==> src/rtl/mul_div_sequencer.sv <==
// Registered operand/result sequencer wrapped around a combinational signed multiplier/divider.
// Latency SETTLE+1 edges after the start edge (0 extra edges for divide-by-zero); result held until out_ready.
module mul_div_sequencer #(
   parameter int n      = 4,
   parameter int SETTLE = 1
) (
   input  logic                clk,
   input  logic                rst_n,
   input  logic                start,
   input  logic                op_sel,
   input  logic signed [n:0]   a_in,
   input  logic signed [n:0]   b_in,
   input  logic signed [n+2:0] md_result,
   input  logic                out_ready,
   output logic signed [n:0]   md_x,
   output logic signed [n:0]   md_y,
   output logic                md_sel,
   output logic                busy,
   output logic                res_valid,
   output logic signed [n+2:0] res_out,
   output logic                div_by_zero
);

   localparam int CW = (SETTLE > 1) ? $clog2(SETTLE) : 1;

   typedef enum logic [1:0] {
      ST_IDLE,
      ST_SETTLE,
      ST_CAPTURE,
      ST_HOLD
   } state_t;

   state_t              state_q, state_d;
   logic [CW-1:0]       cnt_q, cnt_d;
   logic signed [n:0]   md_x_q, md_x_d;
   logic signed [n:0]   md_y_q, md_y_d;
   logic                md_sel_q, md_sel_d;
   logic                busy_q, busy_d;
   logic                res_valid_q, res_valid_d;
   logic signed [n+2:0] res_out_q, res_out_d;
   logic                div_by_zero_q, div_by_zero_d;

   always_comb begin
      state_d       = state_q;
      cnt_d         = cnt_q;
      md_x_d        = md_x_q;
      md_y_d        = md_y_q;
      md_sel_d      = md_sel_q;
      res_valid_d   = res_valid_q;
      res_out_d     = res_out_q;
      div_by_zero_d = div_by_zero_q;

      case (state_q)
         ST_IDLE: begin
            if (start) begin
               md_x_d        = a_in;
               md_y_d        = b_in;
               md_sel_d      = op_sel;
               div_by_zero_d = 1'b0;
               // Zero divisor never reaches the divider's result path
               if (op_sel && (b_in == '0)) begin
                  res_out_d     = '0;
                  div_by_zero_d = 1'b1;
                  res_valid_d   = 1'b1;
                  state_d       = ST_HOLD;
               end else begin
                  cnt_d   = CW'(SETTLE - 1);
                  state_d = ST_SETTLE;
               end
            end
         end
         ST_SETTLE: begin
            if (cnt_q == '0) begin
               state_d = ST_CAPTURE;
            end else begin
               cnt_d = cnt_q - 1'b1;
            end
         end
         ST_CAPTURE: begin
            res_out_d   = md_result;
            res_valid_d = 1'b1;
            state_d     = ST_HOLD;
         end
         ST_HOLD: begin
            if (out_ready) begin
               res_valid_d = 1'b0;
               state_d     = ST_IDLE;
            end
         end
         default: state_d = ST_IDLE;
      endcase

      busy_d = (state_d != ST_IDLE);
   end

   always_ff @(posedge clk or negedge rst_n) begin
      if (!rst_n) begin
         state_q       <= ST_IDLE;
         cnt_q         <= '0;
         md_x_q        <= '0;
         md_y_q        <= '0;
         md_sel_q      <= 1'b0;
         busy_q        <= 1'b0;
         res_valid_q   <= 1'b0;
         res_out_q     <= '0;
         div_by_zero_q <= 1'b0;
      end else begin
         state_q       <= state_d;
         cnt_q         <= cnt_d;
         md_x_q        <= md_x_d;
         md_y_q        <= md_y_d;
         md_sel_q      <= md_sel_d;
         busy_q        <= busy_d;
         res_valid_q   <= res_valid_d;
         res_out_q     <= res_out_d;
         div_by_zero_q <= div_by_zero_d;
      end
   end

   assign md_x        = md_x_q;
   assign md_y        = md_y_q;
   assign md_sel      = md_sel_q;
   assign busy        = busy_q;
   assign res_valid   = res_valid_q;
   assign res_out     = res_out_q;
   assign div_by_zero = div_by_zero_q;

endmodule

==> config.mk <==
export PLATFORM = asap7
export DESIGN_NAME = mul_div_sequencer
export DESIGN_NICKNAME = d
export VERILOG_FILES = /design/src/rtl/mul_div_sequencer.sv
export SDC_FILE = /design/constraint.sdc
export NUM_CORES = 1
export LEC_CHECK = 0
export ABC_AREA = 1
export BUFFER_PORTS_ARGS = -buffer_cell BUFx2_ASAP7_75t_R
export CORE_ASPECT_RATIO = 1.1
export CORE_MARGIN = 1
export CORE_UTILIZATION = 47
export CORNER = BC
export CTS_BUF_LIST = BUFx8_ASAP7_75t_R
export CTS_CLUSTER_SIZE = 16
export DETAILED_ROUTE_END_ITERATION = 8
export PLACE_DENSITY = 0.76
export SLEW_MARGIN = 20
export SYNTH_ARGS = -nofsm -noshare
export SYNTH_HDL_FRONTEND = slang
export SYNTH_SLANG_ARGS = --single-unit
==> constraint.sdc <==
# times in ps, capacitances in fF
create_clock -name clk -period 135 [get_ports clk]
set_input_delay 6.75 -clock clk [delete_from_list [all_inputs] [get_ports clk]]
set_output_delay 6.75 -clock clk [all_outputs]
set_load 0.5 [all_outputs]
==> flow_metrics.tcl, run 1 <==
set metrics [dict create \
    outcome "complete, but fails checks" \
    violations "negative setup slack" \
    dr.pass1.iters 3 \
    synth_warnings 1 \
    crit_arrival_ps 158 \
    grt_pass1_wl_um 577 \
    die_w_um 7.57 \
    nets 232 \
    fin_tns_setup_ps -8.55 \
    maxCapViolCount 0 \
    synth_cells 107 \
    synth.avg_cell_area_um2 0.150 \
    hpwl_um 244 \
    synth_area_um2 16.1 \
    cts_root_buf "BUFx8" \
    regArea_um2 8.72 \
    hold_viol 0 \
    wl_per_cell_um 1.33 \
    viasPerCell 5.15 \
    dp_slack_ps 0.973 \
    clockBufferDepth 2 \
    numCtsBuffers 3 \
    die_h_um 8.13 \
    drive_gt1_share_pct 47.8 \
    synth_top_area_share_pct 54.3 \
    power_density_nw_per_um2 52200 \
    core_um2 32.7 \
    fin_crit_sh_pct 101 \
    end_kind "register" \
    fmax_mhz 7300 \
    fillers 169 \
    p_leak_uw 0.0114 \
    wl_um 337 \
    finalClockSkew_ps 1.48 \
    h-tree-depth 1 \
    slew_violations 0 \
    grt_pass1_vias 1313 \
    area_growth_pct 52.9 \
    clk_latency_ps 34 \
    critPathLaunchType "register" \
    yosysTopAreaCell "DFFASRHQNx1" \
    crit_type "register to register" \
    worst-path-max-fanout 6 \
    ios 43 \
    placedInstanceArea_um2 21.3 \
    overflow 0 \
    clkTransAtPathRegs_ps 12 \
    slew_headroom_pct 76.8 \
    cts_sinks 23 \
    yosysUniqueCellTypes 19 \
    final_antenna_net_count 0 \
    grt.total_usage_pct 7.14 \
    rsz0062_at_grt "true" \
    dieArea_um2 61.6 \
    multi_input_area_um2 5.88 \
    gp_congestion 0.501 \
    fin_util_pct 75.0 \
    start_util_pct 49.1 \
    ir_drop_uv 27800 \
    tightest_slew_ps 74.3 \
    drt_iter0_markers 22 \
    ys_seq_area_share_pct 54.3 \
    cts_tree "built" \
    vias 1302 \
    finalSetupViolCount 10 \
    hp-class "input pin to register" \
    grt_max_degree 24 \
    total_power_uw 1280 \
    io_buffers 42 \
    n_antenna_cell 0 \
    synth_area_leaders "DFFASRHQNx1, AO21x2, OAI21x1" \
    drcViolationCount 0 \
    fin_area_um2 24.5 \
    ys_ff_latch 23 \
    fin_crit_ps 137 \
    cp.required_ps 156 \
    setup_ws_ps -1.98 \
    rows 22 \
]
-- registers in the layout, summed over array words and instances (netlist names) --
name	flops
div_by_zero	1
md_y	5
md_sel	1
res_valid	1
busy	1
res_out	7
md_x	5
state_q	2
-- kinds of logic after synthesis --
group	count (synthesis)	synth area share, %
DFF	23	54.3
other	1	0.272
buffers and inverters	27	9.72
and+or+nand+nor	30	18.7
AOI/OAI and AO/OA	26	17.0
-- synth_stat cells --
master and instances:
INVx1 22, AND2x2 1, AO21x2 11, BUFx2 1, BUFx6f 1, TIEHIx1 1
INVx2 2, OAI21x1 9, AND3x1 10, AND2x4 1, DFFASRHQNx1 23, NAND2x1 9
NAND3x2 1, AO21x1 5, AOI21x1 1, NOR2x1 6, NOR2x2 1, BUFx12f 1
NAND2x2 1
-- where the power goes --
part           internal (uW)  switching [uW]  total [uW]
sequential               417            64.2         481
clock                    103            79.8         183
combinational            330             286         616
total                    850             430        1280
-- routing by layer --
| layer | part of all wire [%] | vias up | wire [um] | global-route usage (%) |
|---|---|---|---|---|
| M2 | 32 | 699 | 107 | 13.7 |
| M7 | 0 | - | 0 | 0 |
| M6 | 0 | 0 | 0 | 0 |
| M4 | 10 | 21 | 35 | 3.20 |
| M1 | - | 511 | - | - |
| M3 | 52 | 71 | 176 | 15.1 |
| M5 | 5.3 | 0 | 18 | 2.89 |
-- cells in the final DEF, fill, tap and decap left out, drive strengths merged --
cell,count
BUF,81
DFFASRHQN,23
AND3,10
AND2,2
NOR2,7
NAND2,11
AO21,16
NAND3,1
OAI21,9
INV,25
AOI21,1
TIEHI,23
-- cell type report --
cell class                 instances  area share (%)
clock buffer                       3            2.14
tap                               44            5.23
tie                               23            4.10
timing repair buffer              78            24.5
inverter                          24            4.40
sequential                        23            35.5
clock inverter                     1           0.178
multi-input combinational         57            23.9
-- stage by stage --
stage / hold WS, ps / cells
2_1_floorplan: -10.2 / 129
3_5_place_dp: 19.2 / 216
5_1_grt: 2.93 / 253
3_3_place_gp: 18.8 / 216
4_1_cts: 2.24 / 249
6_report: 2.09 / 253
-- path summary, 6_finish.rpt --
kind	slack, ps	end	startpoint	cells past startpoint
min in group asynchronous	4	res_valid	rst_n	3
min reg2reg	38	res_out[3]	res_out[3]	1
max	-2	md_x[3]	state_q[0]	4
max in group asynchronous	115	state_q[1]	rst_n	3
max reg2reg	-2	md_x[3]	state_q[0]	4
min	2	state_q[0]	out_ready	4
-- what timing repair did --
action,in CTS,in global routing
hold buffers,28,0
endpoints found under the setup margin,2,17
setup buffers,0,3
endpoints found under the hold margin,45,0
gates cloned,1,1
resized for setup,1,2
pin swaps,1,2
-- critical path, stage by stage, from the launching register on --
cell	delay, ps
DFFASRHQNx1	50
AND2x4	25
BUFx4f	17
AND3x1	17
AO21x2	12
Power figures use the tool's default switching activity.
==> inputs of run 2 (changes only) <==
Settings changed: CORE_UTILIZATION 47 to 25, PLACE_DENSITY 0.76 to not set, PLACE_DENSITY_LB_ADDON set to 0.1.
==> run 2 against run 1 <==
  * The run now ends clean
  * Highest routed layer unchanged
  * Setup slack improved by 2.5 ps
  * Global-route usage fell by 2.6 points
  * Final cell count rose by 7.1%
  * Core utilization fell by 34 points
  * Largest cell class unchanged
  * Design area rose by 2.1%
  * Routed wire length rose by 6.8%
  * Die area rose by 63%
==> flow_metrics.tcl, run 2 (synthesized netlist as in run 1, its figures left out) <==
set metrics [dict create \
    outcome "finished clean" \
    wl_um 360 \
    tightest_slew_ps 77.9 \
    largest_reg_flops 7 \
    placedInstanceArea_um2 21.8 \
    numCtsBuffers 3 \
    critPathLaunchType "register" \
    dr.pass1.iters 3 \
    viasPerCell 4.73 \
    grt_pass1_wl_um 587 \
    fin_area_um2 25.0 \
    critPathMaxStageDelay_ps 45 \
    clkPwrFrac_pct 14.6 \
    start_util_pct 26.0 \
    swShare_pct 33.7 \
    drcViolationCount 0 \
    clkTransAtPathRegs_ps 13 \
    fmax_mhz 7430 \
    worst-path-max-fanout 7 \
    cts_tree "built" \
    fin_tns_setup_ps 0 \
    rows 30 \
    cts_root_buf "BUFx8" \
    dieArea_um2 100 \
    fin_crit_ps 135 \
    wl_per_cell_um 1.33 \
    grt_pass1_vias 1329 \
    hold_start "out_ready" \
    drive_gt1_share_pct 47.9 \
    hold_viol 0 \
    p_leak_uw 0.0115 \
    die_h_um 10.4 \
    power.net_switching_uw 431 \
    nets 234 \
    vias 1283 \
    crit_start "state_q[0]" \
    cp.required_ps 156 \
    area_growth_pct 56.0 \
    setup_ws_ps 0.478 \
    cp_num_buf_inv 3 \
    power_frac_comb_pct 48.1 \
    seqPwrFrac_pct 37.3 \
    dp_slack_ps -0.542 \
    end_kind "register" \
    die_w_um 9.64 \
    core_um2 61.7 \
    finalClockSkew_ps 1.40 \
    final_common_cell "BUFx2" \
    fillers 360 \
    grt.total_usage_pct 4.57 \
    ir_drop_uv 8620 \
    final_cell_mix "BUFx2, INVx1, DFFASRHQNx1, TIEHIx1, AO21x2" \
    fin_crit_sh_pct 99.6 \
    hp-class "input pin to register" \
    n_antenna_cell 0 \
    final_antenna_net_count 0 \
    ios 43 \
    gp_congestion 0.516 \
    multi_input_area_um2 5.82 \
    cts_sinks 23 \
    slew_headroom_pct 75.7 \
    h-tree-depth 1 \
    drt_iter0_markers 12 \
    clockBufferDepth 2 \
    cp_slowest_cell "DFFASRHQNx1" \
    slew_violations 0 \
    crit_arrival_ps 155 \
    power_density_nw_per_um2 51000 \
    path_delay_family "flip-flops" \
    cp_cell_sequence "BUFx3, INVx3, AO21x2, AOI21x1, BUFx6f, OAI21x1" \
    finalSetupViolCount 0 \
    timing.rr.start "state_q[0]" \
    crit_type "register to register" \
    maxCapViolCount 0 \
    hpwl_um 258 \
    grt_max_degree 24 \
    io_buffers 42 \
    internal_power_uw 846 \
    overflow 0 \
    clk_latency_ps 34 \
    regArea_um2 8.72 \
    rsz0062_at_grt "true" \
]
-- run 2: area by class of cell --
type                       count  share of cell area [%]
sequential                    23                    34.8
timing repair buffer          80                    24.3
multi-input combinational     57                    23.2
tap                           60                    6.98
inverter                      24                    4.37
tie                           23                    4.02
clock buffer                   3                    2.10
clock inverter                 1                   0.175
-- run 2: timing repair --
item	4_1_cts	5_1_grt
hold buffers	28	0
pin swaps	0	2
endpoints found under the setup margin	7	16
gates cloned	0	1
setup buffers	2	4
resized for setup	0	1
endpoints found under the hold margin	45	0
-- run 2: metrics by stage --
stage,total power (uW),hold WS [ps],std cells,utilization [%]
floorplan,847,-10.2,129,-
global route,1330,4.54,271,40.6
global placement,1030,19.3,232,35.3
CTS,1260,3.22,266,39.9
detailed placement,1030,20.0,232,35.3
finish,1280,2.99,271,40.6
-- run 2: worst paths after layout --
check                              to  slack [ps]  depth (start not counted)
setup / recovery           res_out[3]         0.5                          6
hold / removal              res_valid           3                          4
setup reg to reg           res_out[3]         0.5                          6
hold reg to reg            res_out[6]          38                          1
max in group asynchronous  res_out[2]         114                          3
min in group asynchronous     md_x[4]           3                          3
-- run 2: power by group through the flow --
stage,sequential [uW],clock (uW),combinational [uW]
6_report,476,187,613
5_1_grt,483,198,651
4_1_cts,478,190,594
3_5_place_dp,484,0,547
3_3_place_gp,482,0,545
2_1_floorplan,485,0,362
-- run 2: worst min-delay path: cells and delay by family --
| family | cells | cell delay [ps] |
|---|---|---|
| buffers and inverters | 2 | 23 |
| AOI/OAI and AO/OA | 2 | 20 |
-- run 2: routing by layer --
metal | wire length (um) | global-route usage (%) | vias up
M1 | - | - | 514
M5 | 17 | 1.83 | 0
M6 | 0 | 0 | 0
M4 | 38 | 2.56 | 20
M7 | 0 | 0 | -
M2 | 139 | 9.68 | 688
M3 | 163 | 8.53 | 61
==> inputs of run 3 (changes only) <==
Settings changed: CORE_ASPECT_RATIO 1.1 to 0.9.
==> run 3 against run 2 <==
  * Sequential power hardly changed
  * Worst hold slack hardly changed
  * Via count is 1.9% lower
  * Combinational power hardly changed
  * Setup slack hardly changed
  * Register-to-register slack hardly changed
  * Core utilization is 0.17 points higher
  * Sequential share of layout area is 0.22 points higher
  * Final cell count is 3.0% lower
  * Flip-flop and latch count stayed put
  * Clock power is 2% lower
  * Design area is 0.64% lower
  * Critical path type unchanged
==> flow_metrics.tcl, run 3 (synthesized netlist as in run 1, its figures left out) <==
set metrics [dict create \
    swShare_pct 33.3 \
    rsz0062_at_grt "true" \
    cts_sinks 23 \
    area_growth_pct 55.0 \
    m3RoutedLength_um 165 \
    seqPwrFrac_pct 37.4 \
    highest_layer "M5" \
    fin_area_um2 24.9 \
    finalHoldWorstSlack_ps 2.96 \
    io_buffers 42 \
    grt_pass1_wl_um 570 \
    grt.total_usage_pct 4.50 \
    slew_violations 0 \
    largest_reg_flops 7 \
    cts_root_buf "BUFx8" \
    finalSetupViolCount 0 \
    outcome "finished clean" \
    worst-path-max-fanout 7 \
    ir_drop_uv 12300 \
    placedInstanceArea_um2 21.7 \
    nets 232 \
    hpwl_um 259 \
    wl_per_cell_um 1.31 \
    end_kind "register" \
    ios 43 \
    cts_tree "built" \
    wl_m2_um 129 \
    final_antenna_net_count 0 \
    gp_congestion 0.499 \
    fin_crit_ps 135 \
    die_h_um 9.60 \
    drt_iter0_markers 14 \
    dieArea_um2 100 \
    viasPerCell 4.78 \
    dr.pass1.iters 2 \
    p_leak_uw 0.0118 \
    tightest_slew_ps 73.5 \
    h-tree-depth 1 \
    slew_headroom_pct 77.0 \
    clk_latency_ps 34 \
    fmax_mhz 7430 \
    die_w_um 10.4 \
    wl_m4_um 30 \
    hold_viol 0 \
    finalClockSkew_ps 0.689 \
    cp.required_ps 156 \
    overflow 0 \
    fin_tns_setup_ps 0 \
    rows 27 \
    critPathLaunchType "register" \
    internal_power_uw 850 \
    final_common_cell "BUFx2" \
    fin_cells 263 \
    drive_gt1_share_pct 47.8 \
    vias 1258 \
    hp-class "input pin to register" \
    power_frac_comb_pct 48.2 \
    crit_type "register to register" \
    maxCapViolCount 0 \
    power_density_nw_per_um2 51200 \
    n_antenna_cell 0 \
    crit_arrival_ps 156 \
    core_um2 61.0 \
    clkPwrFrac_pct 14.4 \
    power.net_switching_uw 425 \
    fin_crit_sh_pct 99.7 \
    drcViolationCount 0 \
    grt_pass1_vias 1314 \
    grt_max_degree 24 \
    numCtsBuffers 3 \
    clockBufferDepth 2 \
    final_cell_mix "BUFx2, INVx1, DFFASRHQNx1, TIEHIx1, AO21x2" \
    start_util_pct 26.3 \
    placed_cells 227 \
    wl_um 345 \
    clkTransAtPathRegs_ps 12 \
]
-- run 3: cell types whose count changed in the layout (fill, tap and decap cells not counted) --
cell     previous run  this run
INVx4               0         1
INVx3               1         0
BUFx6f              2         5
BUFx3               8         4
NAND2x1            10         9
-- run 3: power groups by stage --
stage	Sequential [uW]	Clock, uW	Combinational, uW
6_report	477	183	615
4_1_cts	479	188	619
3_5_place_dp	485	0	567
3_3_place_gp	483	0	560
5_1_grt	484	195	653
2_1_floorplan	485	0	362
-- run 3: metal layers --
metal,up-vias,global-route usage (%)
M3,65,9.28
M5,0,1.65
M1,509,-
M7,-,0
M6,0,0
M4,29,2.45
M2,655,8.61
-- run 3: critical path, cell delays in order, from the launching register on --
cell and delay, ps:
DFFASRHQNx1 48, BUFx6f 18, INVx4 5, AO21x2 13
AOI21x1 8, BUFx6f 17, OAI21x1 10
-- run 3: layout make-up --
| class | count | area [um2] |
|---|---|---|
| multi-input cells | 56 | 5.73 |
| clock buffers | 3 | 0.525 |
| well taps | 54 | 1.57 |
| tie cells | 23 | 1.01 |
| clock inverters | 1 | 0.0437 |
| flip-flops and latches | 23 | 8.72 |
| fillers | 339 | 36.1 |
| inverters | 24 | 1.11 |
| repair buffers | 79 | 6.18 |
-- run 3: worst paths after layout --
| check | cells after the start | to | start | slack [ps] |
|---|---|---|---|---|
| hold reg to reg | 1 | res_out[3] | res_out[3] | 38 |
| hold / removal | 4 | res_valid | out_ready | 3 |
| max in group asynchronous | 3 | res_out[6] | rst_n | 115 |
| setup / recovery | 6 | res_out[5] | state_q[0] | 0.5 |
| setup reg to reg | 6 | res_out[5] | state_q[0] | 0.5 |
| min in group asynchronous | 3 | md_x[1] | rst_n | 4 |
-- run 3: per-stage QoR --
stage	power, uW	utilization (%)	setup WS, ps
after detailed placement	1050	35.6	-1.34
after floorplan	847	-	-4.90
after global routing	1330	40.8	-4.06
after global placement	1040	35.6	1.90
after CTS	1290	40.7	0.189
final	1280	40.8	0.462
-- run 3: timing repair --
| action | 4_1_cts | 5_1_grt |
|---|---|---|
| endpoints found under the setup margin | 8 | 9 |
| resized for setup | 0 | 3 |
| hold buffers | 28 | 0 |
| hold endpoints to repair | 45 | 0 |
| pin swaps | 1 | 1 |
| setup buffers | 4 | 0 |
